[src/rtl/clock_divider_prog.sv]
// rtl/clock_divider_prog.sv - programmable clock divider with run, single-step and halt modes
module clock_divider_prog #(
    parameter int CNT_WIDTH   = 16,
    parameter int DEFAULT_DIV = 1024
) (
    input  logic                 CLK_IN,
    input  logic                 RESET,
    input  logic [CNT_WIDTH-1:0] DIV_IN,
    input  logic                 DIV_LOAD,
    input  logic [1:0]           MODE,
    input  logic                 STEP,
    output logic                 CLK_OUT,
    output logic                 TICK,
    output logic                 BUSY,
    output logic [CNT_WIDTH-1:0] DIV_CUR
);

    localparam logic [1:0] MODE_RUN  = 2'b00;
    localparam logic [1:0] MODE_STEP = 2'b01;

    localparam logic [CNT_WIDTH-1:0] DEF_DIV =
        (DEFAULT_DIV < 2) ? CNT_WIDTH'(2) : CNT_WIDTH'(DEFAULT_DIV);

    typedef enum logic [1:0] {
        ST_IDLE = 2'd0,
        ST_HIGH = 2'd1,
        ST_LOW  = 2'd2
    } state_t;

    state_t               state;
    logic [CNT_WIDTH-1:0] cnt;
    logic [CNT_WIDTH-1:0] div_cur;
    logic [CNT_WIDTH-1:0] div_pend;
    logic [CNT_WIDTH-1:0] high_len;
    logic [CNT_WIDTH-1:0] low_len;
    logic                 clk_r;
    logic                 tick_r;
    logic                 busy_r;
    logic                 start_period;

    function automatic logic [CNT_WIDTH-1:0] clamp_div(input logic [CNT_WIDTH-1:0] d);
        return (d < CNT_WIDTH'(2)) ? CNT_WIDTH'(2) : d;
    endfunction

    // Odd divisors give the extra cycle to the high phase.
    assign low_len  = div_cur >> 1;
    assign high_len = div_cur - low_len;

    always_comb begin
        start_period = 1'b0;
        case (state)
            ST_IDLE: start_period = (MODE == MODE_RUN) || ((MODE == MODE_STEP) && STEP);
            ST_LOW:  start_period = (cnt == low_len) && (MODE == MODE_RUN);
            default: start_period = 1'b0;
        endcase
    end

    always_ff @(posedge CLK_IN) begin
        if (RESET) begin
            state    <= ST_IDLE;
            cnt      <= '0;
            clk_r    <= 1'b0;
            tick_r   <= 1'b0;
            busy_r   <= 1'b0;
            div_cur  <= DEF_DIV;
            div_pend <= DEF_DIV;
        end else begin
            tick_r <= 1'b0;
            if (DIV_LOAD) begin
                div_pend <= clamp_div(DIV_IN);
            end
            // A load on the same edge still sees the old pending value here.
            if (start_period) begin
                state   <= ST_HIGH;
                cnt     <= CNT_WIDTH'(1);
                clk_r   <= 1'b1;
                tick_r  <= 1'b1;
                busy_r  <= 1'b1;
                div_cur <= div_pend;
            end else begin
                case (state)
                    ST_HIGH: begin
                        if (cnt == high_len) begin
                            state <= ST_LOW;
                            cnt   <= CNT_WIDTH'(1);
                            clk_r <= 1'b0;
                        end else begin
                            cnt <= cnt + CNT_WIDTH'(1);
                        end
                    end
                    ST_LOW: begin
                        if (cnt == low_len) begin
                            state  <= ST_IDLE;
                            cnt    <= '0;
                            busy_r <= 1'b0;
                        end else begin
                            cnt <= cnt + CNT_WIDTH'(1);
                        end
                    end
                    default: begin
                        state <= ST_IDLE;
                        cnt   <= '0;
                        clk_r <= 1'b0;
                    end
                endcase
            end
        end
    end

    assign CLK_OUT = clk_r;
    assign TICK    = tick_r;
    assign BUSY    = busy_r;
    assign DIV_CUR = div_cur;

endmodule

[config.mk]
export PLATFORM = ihp-sg13g2
export DESIGN_NAME = clock_divider_prog
export DESIGN_NICKNAME = d
export VERILOG_FILES = /design/src/rtl/clock_divider_prog.sv
export SDC_FILE = /design/constraint.sdc
export NUM_CORES = 1
export LEC_CHECK = 0
export BUFFER_PORTS_ARGS = -buffer_cell sg13g2_buf_2
export CAP_MARGIN = 5
export CORE_MARGIN = 25
export CORE_UTILIZATION = 35
export DETAILED_ROUTE_END_ITERATION = 8
export SETUP_SLACK_MARGIN = 0.05
export SLEW_MARGIN = 20
export SYNTH_ARGS = -nofsm -noshare
export SYNTH_HDL_FRONTEND = slang
export SYNTH_SLANG_ARGS = --single-unit
export TNS_END_PERCENT = 50
[constraint.sdc]
create_clock -name CLK_IN -period 1.9 [get_ports CLK_IN]
set_input_delay 0.285 -clock CLK_IN [delete_from_list [all_inputs] [get_ports CLK_IN]]
set_output_delay 0.285 -clock CLK_IN [all_outputs]
set_load 0.05 [all_outputs]
==> qor.csv, run 1 <==
stage;metric;value;unit
worst_setup_path;crit_fanout;8;
cells_and_area;mostFrequentLayoutCells;tiehi, dfrbpq_1, buf_2, nand2_1, nor2_1;
clock_tree;clock_latency;0.24;ns
worst_setup_path;crit_path_end_kind;flip-flop;
cells_and_area;fin_cells;453;
detailed_routing;drc;0;
worst_setup_path;crit_buf_inv;3;
die;tap_cells;0;
hold_path;hold_path_class;in2reg;
worst_setup_path;reg2reg_to;CLK_OUT$_SDFFE_PP0P_;
die;io_pins;41;
cells_and_area;n_antenna_cell;0;
detailed_routing;metal3_length;4400;um
sta;rsz0062_at_grt;no;
pwr;power.density;338;nW/um2
clock_tree;clk_pin_slew;0.05;ns
sta;setup_viol;0;
worst_setup_path;r2r_start;DIV_CUR[2]$_SDFFE_PP0P_;
global_route;grt_first_pass_wirelength;16200;um
pwr;finalPower;2.20;mW
placement;hpwl;8350;um
detailed_routing;initialDrtViolationCount;129;
logic_synthesis;syn_area;5500;um2
global_route;antenna_found_initial;0;
global_route;gr-usage-all-layers;4.64;%
sta;layout_setup_ws;0.235;ns
detailed_routing;wl_per_cell;22.6;um
die;rows;32;
logic_synthesis;synth_ff_type;dfrbpq_1;
clock_tree;clockBufferDepth;2;
global_route;grt_start_max_net_pins;9;
placement;portBuffers;40;
hold_path;min_from;RESET;
logic_synthesis;synth_area_per_cell;16.6;um2
worst_setup_path;crit_chain;xor2_1 -> nor4_2 -> nand4_1 -> buf_2 -> nor2_1 -> o21ai_1 -> buf_1 -> buf_1 -> nor2_1 -> nand3b_1;
detailed_routing;wl;10200;um
worst_setup_path;cp.arrival;1.79;ns
clock_tree;cts_buffers;9;
pwr;ir_worst_vdd;0.00246;V
die;die_h;175;um
worst_setup_path;rr_worst_depth;10;
detailed_routing;vias;2527;
worst_setup_path;worst_setup_path_start_kind;flip-flop;
placement;place_congestion;0.508;
pwr;p_leak;553;nW
detailed_routing;metal4_length;410;um
sta;fin_skew;0.00445;ns
placement;place_inst;438;
hold_path;hold-path-endpoint;BUSY$_SDFFE_PP0P_;
status;status;complete, no violations;
sta;slew_viol_final;0;
sta;finalHoldViolCount;0;
sta;fmax;601;MHz
worst_setup_path;cp_slowest_cell;dfrbpq_1;
logic_synthesis;ys_warn_count;1;
worst_setup_path;critPathMaxStageDelay;0.27;ns
die;die-area;30800;um2
clock_tree;cts_tree;done;
hold_path;whs_path_depth;2;
logic_synthesis;ys_ff_latch;53;
worst_setup_path;r2r_slack;0.23;ns
clock_tree;cts_sinks;53;
cells_and_area;final_common_cell;tiehi;
die;core;15100;um2
logic_synthesis;yosysSeqAreaShare;47.2;%
logic_synthesis;synthCells;332;
die;start_util;36.5;%
sta;fin_crit_sh;87.6;%
detailed_routing;drtAntennaViolNets;0;
detailed_routing;via_per_inst;5.58;
flow_run;maxCapViolCount;0;
placement;dp_slack;0.0922;ns
sta;period_needed;1.67;ns
sta;finalSetupTns;0;ns
cells_and_area;area_delta_synth_final;18.1;%
worst_setup_path;crit_type;reg2reg;
global_route;first_global_vias;2516;
worst_setup_path;crit_path_start;DIV_CUR[2]$_SDFFE_PP0P_;
clock_tree;ctsHtreeMaxLevel;3;
worst_setup_path;critPathRequiredTime;2.03;ns
sta;drv_fanout;0;
worst_setup_path;critPathTopFamily;simple AND/OR/NAND/NOR gates;
sta;tightest_slew;0.193;ns
cells_and_area;layout.nets;474;
global_route;overflow;0;
sta;slew_headroom;92.3;%
detailed_routing;drt-metal2-wl;5410;um
logic_synthesis;synth.distinct_cells;33;
clock_tree;cts_root_buf;buf_4;
detailed_routing;first_pass_iters;4;
die;die_w;175;um
cells_and_area;drive_above_1_share;13.2;%
worst reg2reg max path, delay by kind of cell, from the launching register on:
family | cells | stage delay, ns
AO/OA/AOI/OAI | 1 | 0.12
XOR/XNOR | 1 | 0.17
buffers and inverters | 3 | 0.43
flip-flops | 1 | 0.27
AND/OR/NAND/NOR | 5 | 0.57
synth_stat cells (2+ instances only):
| library cell | count | share of area [%] |
|---|---|---|
| and3_1 | 4 | 0.92 |
| xnor2_1 | 10 | 2.6 |
| nand3b_1 | 4 | 0.92 |
| buf_8 | 2 | 0.86 |
| and4_1 | 6 | 1.6 |
| xor2_1 | 22 | 5.8 |
| nand4_1 | 12 | 2.4 |
| nor2b_1 | 22 | 3.6 |
| dfrbpq_1 | 53 | 47 |
| nor2_1 | 27 | 3.6 |
| nor4_1 | 10 | 2.0 |
| buf_4 | 2 | 0.53 |
| buf_1 | 8 | 1.1 |
| mux2_1 | 18 | 5.9 |
| and2_1 | 5 | 0.82 |
| nand2_1 | 27 | 3.6 |
| nor3_1 | 6 | 0.99 |
| a22oi_1 | 2 | 0.39 |
| nand3_1 | 10 | 1.6 |
| a21oi_1 | 26 | 4.3 |
| or2_1 | 2 | 0.33 |
| o21ai_1 | 14 | 2.3 |
| nand2b_1 | 19 | 3.1 |
| a221oi_1 | 2 | 0.53 |
| inv_1 | 11 | 1.1 |
state kept, by name, summed over array words and instances, names as in the netlist:
name      flops
DIV_CUR      16
cnt          16
div_pend     16
state         2
BUSY          1
CLK_OUT       1
TICK          1
what timing repair did:
action	in CTS	in global routing
setup endpoints to repair	0	35
resized for setup	0	3
setup buffers	0	3
endpoints found under the hold margin	0	0
hold buffers	0	0
stage by stage:
step                cell area (um2)  utilization [%]  hold WS (ns)
CTS                            6460             42.8         0.200
global route                   6500             43.1         0.194
finish                         6500             43.1         0.209
detailed placement             6310             41.8         0.296
floorplan                      5880                -         0.278
global placement               6310             41.8         0.287
logic make-up (layout without fill, tap and decap cells):
logic type / after synthesis / after routing / share of synthesized area (%)
DFF: 53 / 53 / 47.2
muxes: 19 / 19 / 6.30
buffers and inverters: 24 / 93 / 3.69
xor gates and xnor gates: 32 / 32 / 8.44
and+or+nand+nor: 159 / 159 / 26.8
other: 1 / 53 / 0.132
AOI/OAI and AO/OA: 44 / 44 / 7.51
where the power goes:
group	total (mW)	switching (mW)	internal (mW)
registers	1.56	0.0207	1.54
logic	0.208	0.116	0.0920
clock network	0.427	0.247	0.180
routing by layer:
metal / part of all wire (%) / GRT usage (%) / up-vias
Metal5: 0 / 0 / -
Metal4: 4.0 / 0 / 0
Metal3: 43 / 7.07 / 54
Metal2: 53 / 12.0 / 1102
Metal1: - / - / 1371
worst max path at each step:
stage,depth (start not counted),end
final,10,CLK_OUT$_SDFFE_PP0P_
after global routing,10,CLK_OUT$_SDFFE_PP0P_
after CTS,8,DIV_CUR[4]$_SDFFE_PP0P_
after detailed placement,8,DIV_CUR[4]$_SDFFE_PP0P_
after global placement,8,DIV_CUR[6]$_SDFFE_PP0P_
after floorplan,8,cnt[4]$_SDFF_PP0_
cell type report:
| cell class | instances | area [um2] |
|---|---|---|
| fillers | 965 | 8590 |
| multi-input cells | 254 | 2710 |
| flip-flops and latches | 53 | 2600 |
| repair buffers | 70 | 602 |
| tie cells | 53 | 385 |
| clock buffers | 9 | 131 |
| inverters | 11 | 59.9 |
| clock inverters | 3 | 16.3 |
Note: power is estimated with default switching activity, not from simulation.
==> run 2: changes to the inputs <==
--- a/config.mk
+++ b/config.mk
@@ -8,7 +8,7 @@
 export BUFFER_PORTS_ARGS = -buffer_cell sg13g2_buf_2
 export CAP_MARGIN = 5
 export CORE_MARGIN = 25
-export CORE_UTILIZATION = 35
+export CORE_UTILIZATION = 30
 export DETAILED_ROUTE_END_ITERATION = 8
 export SETUP_SLACK_MARGIN = 0.05
 export SLEW_MARGIN = 20
==> run 2 against run 1 <==
- routed wire length grew 4.4%
- critical path depth shrank 2
- critical endpoint is now cnt[0]$_SDFF_PP0_
- register-to-register slack lost 0.02 ns
==> qor.csv, run 2 (synthesis results as in run 1) <==
stage;metric;value;unit
status;status;complete, no violations;
worst_setup_path;critPathRequiredTime;1.99;ns
worst_setup_path;cp.arrival;1.78;ns
sta;finalHoldViolCount;0;
detailed_routing;first_pass_iters;4;
detailed_routing;wl;10700;um
hold_path;hold_path_class;in2reg;
clock_tree;clk_pin_slew;0.06;ns
cells_and_area;final_common_cell;tiehi;
clock_tree;clockBufferDepth;2;
clock_tree;cts_sinks;53;
sta;rsz0062_at_grt;no;
detailed_routing;vias;2534;
sta;fin_skew;0.00876;ns
global_route;overflow;0;
sta;slew_viol_final;0;
sta;setup_viol;0;
cells_and_area;layout.nets;469;
pwr;ir_worst_vdd;0.00362;V
die;die_w;185;um
detailed_routing;drc;0;
detailed_routing;via_per_inst;5.66;
sta;fmax;592;MHz
placement;place_inst;434;
sta;drv_fanout;0;
cells_and_area;drive_above_1_share;13.2;%
clock_tree;cts_root_buf;buf_4;
die;rows;35;
placement;portBuffers;40;
placement;hpwl;8480;um
sta;tightest_slew;0.202;ns
die;die_h;185;um
sta;period_needed;1.69;ns
detailed_routing;wl_per_cell;23.8;um
die;io_pins;41;
cells_and_area;area_delta_synth_final;17.1;%
detailed_routing;drtAntennaViolNets;0;
placement;place_congestion;0.501;
cells_and_area;n_antenna_cell;0;
worst_setup_path;crit_type;reg2reg;
sta;fin_crit_sh;88.9;%
clock_tree;cts_hold_buf;0;
clock_tree;clock_latency;0.24;ns
clock_tree;cts_buffers;9;
sta;finalSetupTns;0;ns
cells_and_area;nFillCells;1189;
flow_run;maxCapViolCount;0;
clock_tree;ctsHtreeMaxLevel;3;
detailed_routing;initialDrtViolationCount;122;
global_route;grt_first_pass_wirelength;16700;um
die;start_util;30.8;%
die;die-area;34400;um2
worst_setup_path;worst_setup_path_start_kind;flip-flop;
pwr;p_leak;727;nW
global_route;grt_start_max_net_pins;9;
cells_and_area;fin_cells;448;
global_route;gr-usage-all-layers;4.37;%
sta;slew_headroom;92.0;%
cells_and_area;mostFrequentLayoutCells;tiehi, dfrbpq_1, buf_2, nand2_1, nor2_1;
clock_tree;cts_tree;done;
worst_setup_path;crit_fanout;8;
global_route;first_global_vias;2591;
die;tap_cells;0;
global_route;antenna_found_initial;0;
worst_setup_path;crit_path_end_kind;flip-flop;
pwr;power.density;340;nW/um2
die;core;17800;um2
run 2: layout make-up:
type	instances	area (um2)	share of cell area, %
Clock buffer	9	131	2.03
Clock inverter	3	16.3	0.253
Inverter	11	59.9	0.929
Multi-Input combinational cell	254	2710	42.0
Sequential cell	53	2600	40.3
Tie cell	53	385	5.97
Timing Repair Buffer	65	550	8.53
run 2: stage by stage:
step / util [%] / cell area, um2 / hold slack [ns] / power (mW) / setup WS (ns)
floorplan: - / 5880 / 0.278 / 1.73 / 0.132
global placement: 35.1 / 6270 / 0.289 / 1.78 / 0.181
detailed placement: 35.1 / 6270 / 0.294 / 1.79 / 0.122
CTS: 36.0 / 6420 / 0.178 / 2.21 / 0.0708
global route: 36.1 / 6450 / 0.168 / 2.28 / 0.0691
finish: 36.1 / 6450 / 0.200 / 2.19 / 0.210
run 2: report_power, final:
group | switching (mW) | internal (mW)
Combinational | 0.117 | 0.0896
Sequential | 0.0208 | 1.54
Clock | 0.242 | 0.180
run 2: worst max-delay path: stages (launching register included):
cell      delay [ns]
dfrbpq_1        0.28
and4_2          0.25
and4_1          0.17
o21ai_1         0.06
a221oi_1        0.16
nand4_1         0.17
buf_1           0.12
or3_2           0.19
a221oi_1        0.14
run 2: worst paths after layout:
kind                                               start                        to  slack (ns)  cells after the start
worst max register to register   DIV_CUR[6]$_SDFFE_PP0P_         cnt[0]$_SDFF_PP0_        0.21                      8
worst min-delay path                               RESET         BUSY$_SDFFE_PP0P_        0.20                      2
worst max-delay path             DIV_CUR[6]$_SDFFE_PP0P_         cnt[0]$_SDFF_PP0_        0.21                      8
worst min register to register  div_pend[1]$_SDFFE_PP0P_  div_pend[1]$_SDFFE_PP0P_        0.30                      2
run 2: what timing repair did:
| action | 4_1_cts | 5_1_grt |
|---|---|---|
| setup buffers | 0 | 2 |
| gates resized for setup | 0 | 3 |
| setup endpoints to repair | 0 | 17 |
run 2: layer usage:
layer,up-vias,GRT usage [%],part of all wire (%),wire (um)
Metal5,-,0,0.56,60
Metal4,4,0,4.8,513
Metal3,76,6.64,42,4460
Metal2,1091,11.4,53,5640
Metal1,1363,-,-,-
==> run 3: changes to the inputs <==
--- a/config.mk
+++ b/config.mk
@@ -8,8 +8,9 @@
 export BUFFER_PORTS_ARGS = -buffer_cell sg13g2_buf_2
 export CAP_MARGIN = 5
 export CORE_MARGIN = 25
-export CORE_UTILIZATION = 30
+export CORE_UTILIZATION = 51
 export DETAILED_ROUTE_END_ITERATION = 8
+export PLACE_DENSITY = 0.73
 export SETUP_SLACK_MARGIN = 0.05
 export SLEW_MARGIN = 20
 export SYNTH_ARGS = -nofsm -noshare
==> run 3 against run 2 <==
- utilization increased by 25 points
- die area down 31%
- global-route usage increased by 1.3 points
- register-to-register slack worse by 0.07 ns
- critical path type unchanged
==> qor.csv, run 3 (synthesis results as in run 1) <==
stage;metric;value;unit
placement;portBuffers;40;
die;tap_cells;0;
worst_setup_path;crit_path_end_kind;flip-flop;
detailed_routing;first_pass_iters;4;
sta;slew_headroom;90.1;%
cells_and_area;fin_cells;454;
detailed_routing;wl_per_cell;21.2;um
cells_and_area;mostFrequentLayoutCells;dfrbpq_1, tiehi, buf_2;
hold_path;hold-path-endpoint;DIV_CUR[13]$_SDFFE_PP0P_;
placement;hpwl;7840;um
sta;period_needed;1.75;ns
die;core;10500;um2
global_route;gr-usage-all-layers;5.68;%
cells_and_area;layout.nets;475;
sta;finalHoldViolCount;0;
clock_tree;cts_root_buf;buf_4;
clock_tree;cts_sinks;53;
die;rows;27;
global_route;antenna_found_initial;0;
sta;setup_viol;0;
hold_path;hold_path_class;in2reg;
clock_tree;clockBufferDepth;2;
hold_path;min_from;RESET;
clock_tree;clock_latency;0.23;ns
global_route;grt_first_pass_wirelength;15500;um
clock_tree;ctsResizeCount;0;
hold_path;whs_path_depth;2;
flow_run;maxCapViolCount;0;
global_route;grt_start_max_net_pins;9;
worst_setup_path;cp.arrival;1.88;ns
sta;fin_crit_sh;92.4;%
global_route;overflow;0;
die;io_pins;41;
sta;rsz0062_at_grt;no;
worst_setup_path;crit_fanout;8;
clock_tree;cts_hold_buf;0;
sta;slew_viol_final;0;
worst_setup_path;rr_worst_depth;10;
global_route;first_global_vias;2493;
sta;finalSetupTns;0;ns
worst_setup_path;critPathRequiredTime;2.02;ns
clock_tree;ctsHtreeMaxLevel;3;
die;die-area;23700;um2
worst_setup_path;reg2reg_to;cnt[1]$_SDFF_PP0_;
die;die_w;154;um
cells_and_area;area_delta_synth_final;17.8;%
worst_setup_path;r2r_slack;0.15;ns
detailed_routing;drtAntennaViolNets;0;
clock_tree;cts_buffers;9;
sta;tightest_slew;0.247;ns
placement;place_inst;436;
detailed_routing;vias;2527;
detailed_routing;via_per_inst;5.57;
detailed_routing;drc;0;
worst_setup_path;worst_setup_path_start_kind;flip-flop;
cells_and_area;n_antenna_cell;0;
die;die_h;154;um
placement;place_congestion;0.514;
cells_and_area;drive_above_1_share;12.8;%
sta;fin_skew;0.00656;ns
sta;fmax;570;MHz
worst_setup_path;r2r_start;DIV_CUR[2]$_SDFFE_PP0P_;
clock_tree;clk_pin_slew;0.05;ns
pwr;p_leak;270;nW
sta;drv_fanout;0;
pwr;finalPower;2.19;mW
pwr;ir_worst_vdd;0.00367;V
detailed_routing;initialDrtViolationCount;162;
worst_setup_path;crit_type;reg2reg;
status;status;complete, no violations;
die;start_util;52.3;%
clock_tree;cts_tree;done;
detailed_routing;wl;9640;um
pwr;power.density;337;nW/um2
## run 3: cell types whose count changed in the layout (fill, tap and decap cells not counted)
cell	before	now
buf_1	22	27
buf_4	9	10
dfrbpq_1	52	53
dfrbpq_2	1	0
nor4_1	9	10
nor4_2	1	0
## run 3: layout make-up
cell class	count	area, um2
fill	597	4050
multi-input combinational	254	2700
sequential	53	2600
timing repair buffer	71	601
tie	53	385
clock buffer	9	131
inverter	11	59.9
clock inverter	3	16.3
## run 3: per-layer routing
| layer | wire length [um] | up-vias | global-route usage (%) |
|---|---|---|---|
| Metal1 | - | 1378 | - |
| Metal2 | 5110 | 1080 | 14.5 |
| Metal3 | 4170 | 69 | 8.83 |
| Metal4 | 363 | 0 | 0.0576 |
| Metal5 | 0 | - | 0 |
## run 3: what timing repair did
| action | 4_1_cts | 5_1_grt |
|---|---|---|
| setup buffers | 0 | 6 |
| endpoints found under the setup margin | 0 | 26 |
| hold endpoints to repair | 0 | 0 |
## run 3: per-stage QoR
stage / worst slack [ns] / hold slack [ns] / area (um2) / util (%)
after floorplan: 0.132 / 0.278 / 5880 / -
after global placement: 0.149 / 0.296 / 6290 / 59.8
after detailed placement: 0.124 / 0.297 / 6290 / 59.8
after CTS: 0.102 / 0.182 / 6440 / 61.2
after global routing: 0.0331 / 0.169 / 6490 / 61.6
final: 0.145 / 0.199 / 6490 / 61.6
## run 3: how the worst max path moves through the flow
| stage | slack, ns | depth (start not counted) | to | from |
|---|---|---|---|---|
| 6_report | 0.15 | 10 | cnt[1]$_SDFF_PP0_ | DIV_CUR[2]$_SDFFE_PP0P_ |
| 5_1_grt | 0.03 | 10 | cnt[1]$_SDFF_PP0_ | DIV_CUR[2]$_SDFFE_PP0P_ |
| 4_1_cts | 0.10 | 8 | cnt[1]$_SDFF_PP0_ | DIV_CUR[6]$_SDFFE_PP0P_ |
| 3_5_place_dp | 0.12 | 8 | cnt[1]$_SDFF_PP0_ | DIV_CUR[6]$_SDFFE_PP0P_ |
| 3_3_place_gp | 0.15 | 8 | cnt[1]$_SDFF_PP0_ | DIV_CUR[5]$_SDFFE_PP0P_ |
| 2_1_floorplan | 0.13 | 8 | cnt[4]$_SDFF_PP0_ | DIV_CUR[5]$_SDFFE_PP0P_ |
## run 3: critical path: stages (launching register included)
cell,delay (ns)
dfrbpq_1,0.26
xor2_1,0.16
nor4_1,0.26
nand4_1,0.24
buf_1,0.14
o21ai_1,0.12
nor2_1,0.07
o21ai_1,0.05
buf_2,0.14
buf_2,0.14
nor2_1,0.06
## run 3: power breakdown
group	total, mW	switching, mW	internal [mW]
clock network	0.417	0.238	0.180
registers	1.56	0.0192	1.54
logic	0.206	0.115	0.0917
total	2.19	0.372	1.81
